$ cat config.mk
export PLATFORM = asap7
export DESIGN_NAME = cp0_exc_ctrl_flat
export DESIGN_NICKNAME = d
export VERILOG_FILES = /design/src/rtl/cp0_pkg.sv /design/src/rtl/cp0_exc_ctrl_if.sv /design/src/rtl/cp0_int_sync.sv /design/src/rtl/cp0_exc_ctrl.sv /design/src/flat_wrapper.sv
export SDC_FILE = /design/constraint.sdc
export NUM_CORES = 1
export LEC_CHECK = 0
export BUFFER_PORTS_ARGS = -buffer_cell BUFx2_ASAP7_75t_R
export CAP_MARGIN = 20
export CORE_AREA = 1 1 15.8 18.9
export CORNER = BC
export DETAILED_ROUTE_END_ITERATION = 16
export DIE_AREA = 0 0 16.8 19.9
export PLACE_DENSITY = 0.52
export SYNTH_ARGS = -nofsm -noshare
export SYNTH_HDL_FRONTEND = slang
export SYNTH_SLANG_ARGS = --single-unit
$ cat constraint.sdc
# times in ps, capacitances in fF
create_clock -name clk -period 1050 [get_ports clk]
set_input_delay 315 -clock clk [delete_from_list [all_inputs] [get_ports clk]]
set_output_delay 315 -clock clk [all_outputs]
set_load 0.5 [all_outputs]
$ cat src/rtl/cp0_pkg.sv
// Shared CP0 constants: register numbers, field bit positions and exception codes.
package cp0_pkg;

    localparam logic [4:0] CP0_SR    = 5'd12;
    localparam logic [4:0] CP0_CAUSE = 5'd13;
    localparam logic [4:0] CP0_EPC   = 5'd14;
    localparam logic [4:0] CP0_PRID  = 5'd15;

    localparam int IE_BIT     = 0;
    localparam int EXL_BIT    = 1;
    localparam int EXCCODE_LO = 2;
    localparam int IM_LO      = 10;
    localparam int BD_BIT     = 31;

    typedef enum logic [4:0] {
        EXC_INT  = 5'd0,
        EXC_ADEL = 5'd4,
        EXC_ADES = 5'd5,
        EXC_RI   = 5'd10,
        EXC_OV   = 5'd12
    } exc_code_e;

endpackage

$ cat src/rtl/cp0_exc_ctrl_if.sv
// M-stage side of the CP0 exception controller: exception report, MTC0/MFC0/ERET and flush outputs.
interface cp0_exc_ctrl_if #(
    parameter int ADDR_W    = 32,
    parameter int NUM_HWINT = 6
);
    // No valid/ready pairs: every input is a single-cycle command qualified by its own strobe
    // (ExcValid, WE, EXLClr) and takes effect at the next rising edge; RData/EPCOut/ErrSignal/IntReq
    // are combinational and valid in the same cycle.
    logic [ADDR_W-1:0]    PCAddr;
    logic                 InBD;
    logic                 ExcValid;
    logic [4:0]           ExcCode;
    logic [NUM_HWINT-1:0] HWInt;
    logic                 WE;
    logic [4:0]           Addr;
    logic [31:0]          WData;
    logic                 EXLClr;
    logic [31:0]          RData;
    logic [ADDR_W-1:0]    EPCOut;
    logic                 ErrSignal;
    logic                 IntReq;

    modport master (
        output PCAddr, InBD, ExcValid, ExcCode, HWInt, WE, Addr, WData, EXLClr,
        input  RData, EPCOut, ErrSignal, IntReq
    );

    modport slave (
        input  PCAddr, InBD, ExcValid, ExcCode, HWInt, WE, Addr, WData, EXLClr,
        output RData, EPCOut, ErrSignal, IntReq
    );

endinterface

$ cat src/rtl/cp0_int_sync.sv
// Multi-flop synchroniser for the asynchronous hardware interrupt lines.
module cp0_int_sync #(
    parameter int W      = 6,
    parameter int STAGES = 2
) (
    input  logic         clk,
    input  logic         reset,
    input  logic [W-1:0] d,
    output logic [W-1:0] q
);

    logic [W-1:0] chain [STAGES];

    always_ff @(posedge clk or posedge reset) begin
        if (reset) begin
            for (int i = 0; i < STAGES; i++) chain[i] <= '0;
        end else begin
            chain[0] <= d;
            for (int i = 1; i < STAGES; i++) chain[i] <= chain[i-1];
        end
    end

    assign q = chain[STAGES-1];

endmodule

$ cat src/rtl/cp0_exc_ctrl.sv
// CP0 exception/interrupt controller: SR, Cause, EPC, PRId, interrupt arbitration and ERET target.
module cp0_exc_ctrl
    import cp0_pkg::*;
#(
    parameter int          ADDR_W      = 32,
    parameter int          NUM_HWINT   = 6,
    parameter int          SYNC_STAGES = 2,
    parameter logic [31:0] PRID_VAL    = 32'h2020_0707,
    parameter bit          EPC_BYPASS  = 1'b1
) (
    input logic         clk,
    input logic         reset,
    cp0_exc_ctrl_if.slave bus
);

    logic [NUM_HWINT-1:0] im;
    logic [NUM_HWINT-1:0] ip;
    logic                 ie;
    logic                 exl;
    logic                 bd;
    logic [4:0]           exc_code;
    logic [ADDR_W-1:0]    epc;

    logic                 int_req;
    logic                 exc_take;
    logic                 err;
    logic                 eret;
    logic                 mtc0;
    logic [ADDR_W-1:0]    epc_target;
    logic [31:0]          sr_word;
    logic [31:0]          cause_word;

    cp0_int_sync #(
        .W      (NUM_HWINT),
        .STAGES (SYNC_STAGES)
    ) u_sync (
        .clk   (clk),
        .reset (reset),
        .d     (bus.HWInt),
        .q     (ip)
    );

    // Interrupts only see registered state, so IntReq never depends on this cycle's inputs.
    assign int_req  = (|(ip & im)) & ie & ~exl;
    assign exc_take = bus.ExcValid & ~exl;
    assign err      = int_req | exc_take;
    assign eret     = bus.EXLClr & ~err;
    assign mtc0     = bus.WE & ~err;

    // A delay-slot instruction restarts at its branch; subtraction wraps modulo 2^ADDR_W.
    assign epc_target = bus.InBD ? (bus.PCAddr - ADDR_W'(4)) : bus.PCAddr;

    always_ff @(posedge clk or posedge reset) begin
        if (reset) begin
            im       <= '0;
            ie       <= 1'b0;
            exl      <= 1'b0;
            bd       <= 1'b0;
            exc_code <= '0;
            epc      <= '0;
        end else if (err) begin
            exl      <= 1'b1;
            bd       <= bus.InBD;
            epc      <= {epc_target[ADDR_W-1:2], 2'b00};
            exc_code <= int_req ? EXC_INT : bus.ExcCode;
        end else begin
            if (mtc0 && bus.Addr == CP0_SR) begin
                im  <= bus.WData[IM_LO +: NUM_HWINT];
                ie  <= bus.WData[IE_BIT];
                exl <= bus.WData[EXL_BIT] & ~bus.EXLClr;
            end else if (eret) begin
                exl <= 1'b0;
            end
            if (mtc0 && bus.Addr == CP0_EPC) begin
                epc <= {bus.WData[ADDR_W-1:2], 2'b00};
            end
        end
    end

    always_comb begin
        sr_word                          = '0;
        sr_word[IM_LO +: NUM_HWINT]      = im;
        sr_word[EXL_BIT]                 = exl;
        sr_word[IE_BIT]                  = ie;
        cause_word                       = '0;
        cause_word[BD_BIT]               = bd;
        cause_word[IM_LO +: NUM_HWINT]   = ip;
        cause_word[EXCCODE_LO +: 5]      = exc_code;
        case (bus.Addr)
            CP0_SR:    bus.RData = sr_word;
            CP0_CAUSE: bus.RData = cause_word;
            CP0_EPC:   bus.RData = 32'(epc);
            CP0_PRID:  bus.RData = PRID_VAL;
            default:   bus.RData = '0;
        endcase
    end

    // ERET in the same cycle as an MTC0 to EPC can return straight to the new value.
    assign bus.EPCOut    = (EPC_BYPASS && eret && mtc0 && bus.Addr == CP0_EPC)
                           ? ADDR_W'(bus.WData) : epc;
    assign bus.ErrSignal = err;
    assign bus.IntReq    = int_req;

endmodule
$ cat src/flat_wrapper.sv
// flat-port wrapper written by rule: the top's interface ports become plain ports
module cp0_exc_ctrl_flat import cp0_pkg::*;
#(
    parameter int          ADDR_W      = 32,
    parameter int          NUM_HWINT   = 6,
    parameter int          SYNC_STAGES = 2,
    parameter logic [31:0] PRID_VAL    = 32'h2020_0707,
    parameter bit          EPC_BYPASS  = 1'b1
)
  (clk, reset, bus_PCAddr, bus_InBD, bus_ExcValid, bus_ExcCode, bus_HWInt, bus_WE, bus_Addr, bus_WData, bus_EXLClr, bus_RData, bus_EPCOut, bus_ErrSignal, bus_IntReq);
  cp0_exc_ctrl_if #(.ADDR_W(ADDR_W), .NUM_HWINT(NUM_HWINT)) bus_i ();
  input logic clk;
  input logic reset;
  input wire logic [$bits(bus_i.PCAddr)-1:0] bus_PCAddr;
  input wire logic [$bits(bus_i.InBD)-1:0] bus_InBD;
  input wire logic [$bits(bus_i.ExcValid)-1:0] bus_ExcValid;
  input wire logic [$bits(bus_i.ExcCode)-1:0] bus_ExcCode;
  input wire logic [$bits(bus_i.HWInt)-1:0] bus_HWInt;
  input wire logic [$bits(bus_i.WE)-1:0] bus_WE;
  input wire logic [$bits(bus_i.Addr)-1:0] bus_Addr;
  input wire logic [$bits(bus_i.WData)-1:0] bus_WData;
  input wire logic [$bits(bus_i.EXLClr)-1:0] bus_EXLClr;
  output wire logic [$bits(bus_i.RData)-1:0] bus_RData;
  output wire logic [$bits(bus_i.EPCOut)-1:0] bus_EPCOut;
  output wire logic [$bits(bus_i.ErrSignal)-1:0] bus_ErrSignal;
  output wire logic [$bits(bus_i.IntReq)-1:0] bus_IntReq;
  assign bus_i.PCAddr = bus_PCAddr;
  assign bus_i.InBD = bus_InBD;
  assign bus_i.ExcValid = bus_ExcValid;
  assign bus_i.ExcCode = bus_ExcCode;
  assign bus_i.HWInt = bus_HWInt;
  assign bus_i.WE = bus_WE;
  assign bus_i.Addr = bus_Addr;
  assign bus_i.WData = bus_WData;
  assign bus_i.EXLClr = bus_EXLClr;
  assign bus_RData = bus_i.RData;
  assign bus_EPCOut = bus_i.EPCOut;
  assign bus_ErrSignal = bus_i.ErrSignal;
  assign bus_IntReq = bus_i.IntReq;
  cp0_exc_ctrl #(.ADDR_W(ADDR_W), .NUM_HWINT(NUM_HWINT), .SYNC_STAGES(SYNC_STAGES), .PRID_VAL(PRID_VAL), .EPC_BYPASS(EPC_BYPASS)) u_core (.clk(clk), .reset(reset), .bus(bus_i));
endmodule
==> summary.txt, run 1 <==
Synth
  – Register bit total from synthesis: 56
  – Synthesized netlist cell count: 436
  – Synthesized-area fraction occupied by ao, oa, aoi and oai cells: 0.267
  – Seq/Total Area, Yosys: 0.360
  – Simple-gate portion of the synthesized area: 0.247
  – XOR/XNOR Fraction of Synth Area: 0.0596
  – Share of synthesized registers carrying an async set or reset: 1.00
  – Post-synthesis adder-cell area fraction: 0
  – Synthesized area divided by synthesized cell count: 0.135 um2
  – Most instantiated flip-flop cell in the synthesis netlist: DFFASRHQNx1_ASAP7_75t_R
  – Netlist Area Pre-Place: 59.0 um2
  – Yosys Warn Count: 1
  – Main combinational cell family by area after synthesis: compound AO/OA/AOI/OAI gates
  – Unique cell type count in the Yosys netlist: 37

Worst setup path
  – Type of element launching the critical path: primary input
  – Arrival @ worst endpoint: 562 ps
  – Capture point of the worst reg-to-reg path: u_core.epc[23]
  – Cells traversed along the worst timing path: BUFx2 -> OR5x1 -> AO211x2 -> NAND2x1 -> OA21x2 -> BUFx2
  – Crit Path Max Fanout: 60
  – Worst stage delay on the critical path: 77 ps
  – Worst reg2reg setup slack: 767 ps
  – R2R depth: 7
  – Critical path required time: 735 ps
  – Worst path most repeated cell: BUFx2_ASAP7_75t_R
  – Max stage delay cell, worst path: AO211x2_ASAP7_75t_R
  – WS Path Type: primary input to output port
  – Type of element capturing the critical path: output port
  – Launching point of the worst reg2reg path: u_core.im[1]

Routing
  – Vias: 4933
  – Length of routed M4 wiring: 125 um
  – Total routed wirelength: 1.79 mm
  – Wire length on M2: 698 um
  – Via density per instance: 6.55
  – Count of routing violations after the opening detailed-route iteration: 96
  – M3 WL post-DR: 839 um
  – 1st-pass router iterations: 4
  – DRC errors left: 0
  – Average routed wire per standard cell: 2.38 um
  – Routed Antenna Nets: 0

Worst hold path
  – Min-delay src: u_core.u_sync.chain[11]
  – Endpoint with the worst hold slack: u_core.u_sync.q[5]
  – Number of cells traversed by the worst hold path: 1
  – Path class of the lowest-slack min-delay path: flip-flop to flip-flop

Clock network
  – Clock transition at path regs: 25 ps
  – Root cell of the clock tree: BUFx4_ASAP7_75t_R
  – # clock sinks: 56
  – Post-CTS setup buffer count: 0
  – Clock tree from TritonCTS: done
  – Buffer levels on the longest clock path: 2
  – Number of levels the H-tree was split into: 2
  – Hold-fix buffers at CTS: 0
  – Clock Latency Late Sink: 48 ps
  – Quantity of gates resized following cts: 0
  – Clock buffers created by TritonCTS: 5

Power
  – Psw: 0.146 mW
  – Overall power consumption: 0.405 mW
  – Int Pwr: 0.259 mW
  – Part of the total power dissipated in sequential elements: 0.384
  – Power density relative to cell area: 5410 mW/mm2
  – Share of total power consumed by net switching: 0.360
  – Worst supply voltage drop on vdd: 1060 uV
  – Fraction of power consumed by the clock network: 0.123
  – Standby leakage power: 37.9 nW
  – Power share of the combinational group: 0.493

Timing
  – Post-route fraction of the period consumed by the critical path: 0.835
  – Slew Viols, Final: 0
  – Setup TNS: 0 ps
  – RSZ-0062 raised after global routing: false
  – Slew at the pin with the worst max-slew slack: 235 ps
  – Shortest clock period the worst path allows after layout: 877 ps
  – Final Hold Vio Count: 0
  – Setup-failing EPs final: 0
  – Clock skew: 3.62 ps
  – Relative slew margins: 0.265
  – Fmax: 1140 MHz

GRT
  – Grt ovf: 0
  – All-Layer GR Usage: 0.0647
  – Number of global-route vias before repair: 4822
  – First-pass GRT wire length: 2.64 mm
  – Largest net degree at the start of global routing: 61

Cells and area
  – Count of nets after finishing: 706
  – Final design area excluding fillers: 74.9 um2
  – Fraction of layout instances using a drive strength above 1: 0.441
  – Area growth syn-to-layout: 26.9%
  – Number of antenna cells inserted: 0

Floorplan
  – Std-Cell Rows: 66
  – IO Count: 152
  – Effective utilization at floorplan: 0.224
  – Die footprint: 334 um2
  – Die Y-Extent: 19.9 um
  – DIE WIDTH: 16.8 um
  – Core region area: 263 um2

Placed design
  – Area of placed instances: 73.9 um2
  – Number of buffer cells added on primary ports: 149
  – Detail Placement HPWL: 1.33 mm
  – Final Wtd Congestion: 0.532

Outcome
  – Outcome: completed

Flow run
  – Max-cap check violation count: 0
-- how the worst max path moves through the flow --
| stage | endpoint | start | cells after the start |
|---|---|---|---|
| 4_1_cts | bus_EPCOut[8] | bus_Addr[0] | 6 |
| 3_5_place_dp | bus_EPCOut[25] | bus_Addr[0] | 6 |
| 6_report | bus_EPCOut[24] | bus_Addr[0] | 6 |
| 3_3_place_gp | bus_EPCOut[4] | bus_Addr[0] | 6 |
| 5_1_grt | bus_EPCOut[18] | bus_Addr[0] | 6 |
| 2_1_floorplan | bus_EPCOut[29] | bus_Addr[3] | 7 |
-- layout by cell type, fill, tap and decap left out, types with 15 or more instances in the layout --
| cell | synthesis | layout |
|---|---|---|
| AND3x1_ASAP7_75t_R | 15 | 15 |
| NAND2x1_ASAP7_75t_R | 61 | 61 |
| BUFx2_ASAP7_75t_R | 23 | 149 |
| INVx1_ASAP7_75t_R | 32 | 31 |
| OR4x1_ASAP7_75t_R | 18 | 18 |
| TIEHIx1_ASAP7_75t_R | 1 | 56 |
| AO21x1_ASAP7_75t_R | 26 | 26 |
| OR3x1_ASAP7_75t_R | 15 | 15 |
| NOR2x1_ASAP7_75t_R | 18 | 18 |
| OA21x2_ASAP7_75t_R | 53 | 53 |
| OR2x2_ASAP7_75t_R | 16 | 16 |
| DFFASRHQNx1_ASAP7_75t_R | 56 | 56 |
-- state kept, by name (all words and copies together) (netlist names) --
register / cells
u_core.bd: 1
u_core.exl: 1
u_core.u_sync.q: 6
u_core.im: 6
u_core.u_sync.chain: 6
u_core.exc_code: 5
u_core.epc: 30
u_core.ie: 1
-- synthesized netlist by cell type, types with 5 or more instances --
library cell,number,area share
OR2x2_ASAP7_75t_R,16,0.024
DFFASRHQNx1_ASAP7_75t_R,56,0.36
OR3x1_ASAP7_75t_R,15,0.022
AND3x1_ASAP7_75t_R,15,0.022
OA21x2_ASAP7_75t_R,53,0.092
OR3x2_ASAP7_75t_R,5,0.0087
OR5x1_ASAP7_75t_R,5,0.0099
OA22x2_ASAP7_75t_R,5,0.012
XNOR2x1_ASAP7_75t_R,10,0.030
AOI21x1_ASAP7_75t_R,9,0.018
OAI22x1_ASAP7_75t_R,13,0.032
AO21x1_ASAP7_75t_R,26,0.039
AO222x2_ASAP7_75t_R,7,0.021
NOR2x1_ASAP7_75t_R,18,0.027
INVx1_ASAP7_75t_R,32,0.024
NAND2x1_ASAP7_75t_R,61,0.090
OA211x2_ASAP7_75t_R,12,0.024
OAI21x1_ASAP7_75t_R,5,0.0099
XNOR2x2_ASAP7_75t_R,9,0.024
BUFx2_ASAP7_75t_R,23,0.028
OR4x1_ASAP7_75t_R,18,0.031
-- power by group through the flow --
stage                     registers, mW  clock network, mW  logic (mW)
after global routing              0.158             0.0537       0.211
final                             0.156             0.0498       0.199
after global placement            0.158                  0       0.200
after CTS                         0.156             0.0515       0.202
after floorplan                   0.154                  0       0.153
after detailed placement          0.158                  0       0.201
-- critical path: cells and delay by family --
kind | cells | cell delay [ps]
buffers and inverters | 2 | 41
AO/OA/AOI/OAI | 2 | 97
AND/OR/NAND/NOR | 2 | 71
-- cell families after synthesis --
| family | after synthesis |
|---|---|
| compound gates | 137 |
| xor+xnor | 21 |
| buf+inv | 62 |
| flops | 56 |
| other cells | 1 |
| simple gates | 159 |
-- per-layer routing --
layer	global-route usage	part of all wire	vias up
M7	0	0	-
M1	-	-	1829
M3	0.127	0.47	262
M5	0.0305	0.070	2
M4	0.0221	0.070	92
M6	0	0	0
M2	0.138	0.39	2748
-- metrics by stage --
step	hold slack [ps]	instances	setup WS, ps	utilization
5_1_grt	31.6	753	164	0.285
4_1_cts	31.5	753	189	0.285
3_5_place_dp	31.1	745	189	0.281
6_report	31.5	753	173	0.285
2_1_floorplan	30.8	491	275	-
3_3_place_gp	31.2	745	188	0.281
-- area by class of cell --
class	instances	area, um2
Sequential cell	56	21.2
Inverter	33	1.50
Tie cell	56	2.45
Clock buffer	6	0.744
Fill cell	1364	188
Tap cell	132	3.85
Multi-Input combinational cell	317	33.8
Clock inverter	2	0.204
Timing Repair Buffer	151	11.0
Power figures use the tool's default switching activity.
==> run 2, diff against run 1 <==
Clock period 1050 ps to 840 ps, I/O delays scaled along.
==> summary.txt, run 2 (synthesis results as in run 1) <==
Placed design
  – Detail Placement HPWL: 1.34 mm
  – Final Wtd Congestion: 0.536
  – DP Cell Count: 746
  – Number of buffer cells added on primary ports: 149

Worst setup path
  – Worst path most repeated cell: BUFx2_ASAP7_75t_R
  – Max stage delay cell, worst path: NOR2x1_ASAP7_75t_R
  – WS Path Type: primary input to output port
  – Cell class contributing the biggest share of worst-path delay: simple AND/OR/NAND/NOR gates
  – Type of element capturing the critical path: output port
  – Crit Path Max Fanout: 46
  – Critical path required time: 588 ps
  – Type of element launching the critical path: primary input
  – Total buffers and inverters traversed by the critical path: 3
  – Arrival @ worst endpoint: 471 ps
  – Cells traversed along the worst timing path: BUFx2 -> OR5x1 -> BUFx3 -> NOR2x1 -> AND3x1 -> BUFx2
  – Worst stage delay on the critical path: 55 ps

Clock network
  – # clock sinks: 56
  – Hold-fix buffers at CTS: 0
  – Quantity of gates resized following cts: 0
  – Clock buffers created by TritonCTS: 5
  – Buffer levels on the longest clock path: 2
  – Post-CTS setup buffer count: 0
  – Number of levels the H-tree was split into: 2
  – Clock transition at path regs: 26 ps
  – Clock Latency Late Sink: 48 ps
  – Clock tree from TritonCTS: done
  – Root cell of the clock tree: BUFx4_ASAP7_75t_R

Power
  – Fraction of power consumed by the clock network: 0.112
  – Power density relative to cell area: 6650 mW/mm2
  – Part of the total power dissipated in sequential elements: 0.390
  – Worst supply voltage drop on vdd: 1230 uV
  – Psw: 0.183 mW
  – Share of total power consumed by net switching: 0.366
  – Int Pwr: 0.316 mW
  – Standby leakage power: 38.1 nW
  – Power share of the combinational group: 0.498

Timing
  – Fmax: 1380 MHz
  – Final Hold Vio Count: 0
  – Relative slew margins: 0.330
  – Shortest clock period the worst path allows after layout: 723 ps
  – Setup-failing EPs final: 0
  – Slew Viols, Final: 0
  – Post-route fraction of the period consumed by the critical path: 0.860
  – Setup TNS: 0 ps
  – Clock skew: 3.85 ps
  – RSZ-0062 raised after global routing: false
  – Slew at the pin with the worst max-slew slack: 214 ps

Cells and area
  – Footprint of the flip-flops and latches: 21.2 um2
  – Area growth syn-to-layout: 27.3%
  – Fraction of layout instances using a drive strength above 1: 0.442
  – Number of antenna cells inserted: 0
  – Number of non-filler instances in the completed layout: 754
  – Top register by number of flip-flops: u_core.epc
  – Footprint of the multi-input gates: 33.8 um2
  – Layout filler cell count: 1342
  – Number of flip-flops under the largest register name: 30
  – Most used cells in the layout excluding fill and tap cells: BUFx2_ASAP7_75t_R, NAND2x1_ASAP7_75t_R, DFFASRHQNx1_ASAP7_75t_R, TIEHIx1_ASAP7_75t_R, OA21x2_ASAP7_75t_R
  – Count of nets after finishing: 707
  – Most common cell after layout, fill and taps aside: BUFx2_ASAP7_75t_R

Floorplan
  – DIE WIDTH: 16.8 um
  – Die Y-Extent: 19.9 um
  – IO Count: 152
  – Effective utilization at floorplan: 0.224
  – Core region area: 263 um2
  – Die footprint: 334 um2
  – Std-Cell Rows: 66

Worst hold path
  – Path class of the lowest-slack min-delay path: flip-flop to flip-flop

GRT
  – Number of global-route vias before repair: 4718
  – Global-route layer with the greatest usage: M2
  – First-pass GRT wire length: 2.64 mm
  – M2 track utilization from global routing: 0.141
  – GR Util M3: 0.121
  – All-Layer GR Usage: 0.0647
  – Grt ovf: 0
  – M4 demand-to-capacity share in global routing: 0.0233
  – Largest net degree at the start of global routing: 57

Routing
  – DRC errors left: 0
  – Count of routing violations after the opening detailed-route iteration: 104
  – Average routed wire per standard cell: 2.36 um
  – Routed Antenna Nets: 0
  – Total routed wirelength: 1.78 mm
  – Via density per instance: 6.53
  – 1st-pass router iterations: 4
  – Vias: 4924

Outcome
  – Outcome: completed

Flow run
  – Max-cap check violation count: 0
[run 2: worst paths after layout]
kind | start | endpoint | slack (ps) | depth (start not counted)
max in group asynchronous | reset | u_core.u_sync.chain[7] | 550 | 2
setup reg to reg | u_core.im[1] | u_core.epc[19] | 596 | 6
hold / removal | u_core.u_sync.chain[11] | u_core.u_sync.q[5] | 31 | 1
setup / recovery | bus_Addr[0] | bus_EPCOut[1] | 117 | 6
min in group asynchronous | reset | u_core.exc_code[4] | 236 | 2
hold reg to reg | u_core.u_sync.chain[11] | u_core.u_sync.q[5] | 31 | 1
[run 2: area by class of cell]
cell class / count / area share
inverters: 33 / 0.0200
repair buffers: 152 / 0.149
tie cells: 56 / 0.0326
multi-input cells: 317 / 0.451
flip-flops and latches: 56 / 0.283
clock buffers: 5 / 0.00680
well taps: 132 / 0.0513
clock inverters: 3 / 0.00680
[run 2: power groups by stage]
stage | logic [mW] | registers (mW) | clock network [mW]
after floorplan | 0.191 | 0.192 | 0
after CTS | 0.252 | 0.195 | 0.0582
after global routing | 0.263 | 0.198 | 0.0613
after detailed placement | 0.250 | 0.198 | 0
final | 0.249 | 0.194 | 0.0559
after global placement | 0.250 | 0.198 | 0
[run 2: per-layer routing]
layer / share of wire / routed length (um) / vias up
M1: - / - / 1832
M2: 0.39 / 695 / 2694
M3: 0.45 / 800 / 293
M4: 0.079 / 140 / 101
M5: 0.081 / 145 / 4
M6: 0 / 0 / 0
M7: 0 / 0 / -
[run 2: per-stage QoR]
stage | utilization | setup WS (ps) | hold WS, ps | instance area [um2] | total power, mW
floorplan | - | 191 | 30.8 | 61.4 | 0.383
global placement | 0.282 | 118 | 31.4 | 74.1 | 0.448
detailed placement | 0.282 | 120 | 31.3 | 74.1 | 0.448
CTS | 0.286 | 118 | 31.6 | 75.1 | 0.505
global route | 0.286 | 105 | 32.8 | 75.1 | 0.522
finish | 0.286 | 117 | 31.2 | 75.1 | 0.499
[run 2: worst reg2reg max path, stage delays in order, from the launching register on]
cell	delay, ps
DFFASRHQNx1_ASAP7_75t_R	53
OAI22x1_ASAP7_75t_R	17
OR4x1_ASAP7_75t_R	37
NAND2x1_ASAP7_75t_R	20
INVx4_ASAP7_75t_R	26
NOR2x1_ASAP7_75t_R	43
AO222x2_ASAP7_75t_R	35
==> run 3, diff against run 2 <==
Settings changed: RECOVER_POWER set to 50.
==> summary.txt, run 3 (synthesis results as in run 1) <==
Power
  – Standby leakage power: 38.0 nW
  – Power density relative to cell area: 6690 mW/mm2
  – Worst supply voltage drop on vdd: 1230 uV

Timing
  – RSZ-0062 raised after global routing: false
  – Final Hold Vio Count: 0
  – Relative slew margins: -0.194
  – Setup-failing EPs final: 0
  – Setup TNS: 0 ps
  – Slew Viols, Final: 57
  – Fmax: 1330 MHz
  – Post-route fraction of the period consumed by the critical path: 0.892
  – Clock skew: 3.85 ps
  – Shortest clock period the worst path allows after layout: 749 ps
  – Slew at the pin with the worst max-slew slack: 382 ps

Worst setup path
  – Arrival @ worst endpoint: 497 ps
  – R2R depth: 6
  – Type of element launching the critical path: primary input
  – Launching point of the worst reg2reg path: u_core.im[1]
  – Max stage delay cell, worst path: BUFx2_ASAP7_75t_R
  – Critical path required time: 588 ps
  – WS Path Type: primary input to output port
  – Worst path most repeated cell: BUFx2_ASAP7_75t_R
  – Crit Path Max Fanout: 46
  – Capture point of the worst reg-to-reg path: u_core.epc[18]
  – Cells traversed along the worst timing path: BUFx2 -> OR5x1 -> BUFx2 -> NOR2x1 -> AND3x1 -> BUFx2
  – Cell class contributing the biggest share of worst-path delay: simple AND/OR/NAND/NOR gates
  – Worst stage delay on the critical path: 64 ps
  – Total buffers and inverters traversed by the critical path: 3
  – Type of element capturing the critical path: output port
  – Worst reg2reg setup slack: 520 ps

Clock network
  – Clock tree from TritonCTS: done
  – Root cell of the clock tree: BUFx4_ASAP7_75t_R
  – Clock buffers created by TritonCTS: 5
  – Post-CTS setup buffer count: 0
  – Quantity of gates resized following cts: 0
  – Clock transition at path regs: 26 ps
  – Number of levels the H-tree was split into: 2
  – Hold-fix buffers at CTS: 0
  – Buffer levels on the longest clock path: 2
  – # clock sinks: 56
  – Clock Latency Late Sink: 48 ps

GRT
  – Grt ovf: 0
  – M4 demand-to-capacity share in global routing: 0.0233
  – Largest net degree at the start of global routing: 57
  – Number of global-route vias before repair: 4718
  – M2 track utilization from global routing: 0.141
  – Global-route layer with the greatest usage: M2
  – GR Util M3: 0.121
  – First-pass GRT wire length: 2.64 mm
  – All-Layer GR Usage: 0.0647

Floorplan
  – Die footprint: 334 um2
  – Effective utilization at floorplan: 0.224
  – DIE WIDTH: 16.8 um
  – Core region area: 263 um2
  – Std-Cell Rows: 66
  – Die Y-Extent: 19.9 um
  – IO Count: 152

Placed design
  – Area of placed instances: 74.1 um2
  – Final Wtd Congestion: 0.536
  – Number of buffer cells added on primary ports: 149
  – Detail Placement HPWL: 1.34 mm

Cells and area
  – Number of antenna cells inserted: 0
  – Utilization after layout: 0.285
  – Most common cell after layout, fill and taps aside: BUFx2_ASAP7_75t_R
  – Count of nets after finishing: 707
  – Area growth syn-to-layout: 27.2%
  – Number of flip-flops under the largest register name: 30
  – Top register by number of flip-flops: u_core.epc
  – Final design area excluding fillers: 75.0 um2
  – Fraction of layout instances using a drive strength above 1: 0.439
  – Most used cells in the layout excluding fill and tap cells: BUFx2_ASAP7_75t_R, NAND2x1_ASAP7_75t_R, DFFASRHQNx1_ASAP7_75t_R, TIEHIx1_ASAP7_75t_R, OA21x2_ASAP7_75t_R

Routing
  – 1st-pass router iterations: 4
  – Length of routed M4 wiring: 140 um
  – Wire length on M2: 696 um
  – DRC errors left: 0
  – Routed Antenna Nets: 0
  – M3 WL post-DR: 800 um
  – Count of routing violations after the opening detailed-route iteration: 102
  – Total routed wirelength: 1.78 mm
  – Average routed wire per standard cell: 2.36 um
  – Via density per instance: 6.53
  – Vias: 4925

Worst hold path
  – Endpoint with the worst hold slack: u_core.u_sync.q[5]
  – Path class of the lowest-slack min-delay path: flip-flop to flip-flop
  – Min-delay src: u_core.u_sync.chain[11]
  – Number of cells traversed by the worst hold path: 1

Outcome
  – Outcome: complete, but fails checks
  – Violated checks: capacitance limit, slew limit

Flow run
  – Max-cap check violation count: 1
[run 3: how the worst max path moves through the flow]
| stage | from | to | slack [ps] | cells past startpoint |
|---|---|---|---|---|
| floorplan | bus_Addr[3] | bus_EPCOut[29] | 191 | 7 |
| global placement | bus_Addr[0] | bus_EPCOut[0] | 118 | 6 |
| detailed placement | bus_Addr[0] | bus_EPCOut[1] | 120 | 6 |
| CTS | bus_Addr[0] | bus_EPCOut[1] | 118 | 6 |
| global route | bus_ExcValid | bus_EPCOut[0] | 71 | 7 |
| finish | bus_Addr[0] | bus_EPCOut[1] | 91 | 6 |
[run 3: through the flow]
stage	total power, mW	std cells	hold slack [ps]	setup WS [ps]
finish	0.501	754	31.2	90.6
global route	0.525	754	32.8	71.0
CTS	0.505	754	31.6	118
detailed placement	0.448	746	31.3	120
global placement	0.448	746	31.4	118
floorplan	0.383	491	30.8	191
[run 3: worst register-to-register path, stage by stage, from the launching register on]
cell,delay (ps)
DFFASRHQNx1_ASAP7_75t_R,54
OAI22x1_ASAP7_75t_R,19
OR4x1_ASAP7_75t_R,24
NAND2x1_ASAP7_75t_R,11
INVx1_ASAP7_75t_R,84
NOR2x1_ASAP7_75t_R,76
AO222x2_ASAP7_75t_R,50
[run 3: final cells by class]
cell class | instances | area [um2]
inverters | 33 | 1.44
tie cells | 56 | 2.45
repair buffers | 152 | 11.2
well taps | 132 | 3.85
clock inverters | 3 | 0.510
multi-input cells | 317 | 33.8
fillers | 1343 | 188
clock buffers | 5 | 0.510
flip-flops and latches | 56 | 21.2
[run 3: where the power goes]
part	switching (mW)	total, mW	internal, mW	leakage, nW
sequential	0.0427	0.195	0.152	6.70
combinational	0.101	0.251	0.150	30.7
clock	0.0383	0.0559	0.0175	0.621
total	0.182	0.501	0.319	38.0
[run 3: per-layer routing]
metal	share of wire	vias up
M1	-	1832
M2	0.39	2695
M3	0.45	293
M4	0.079	101
M5	0.081	4
M6	0	0
M7	0	-
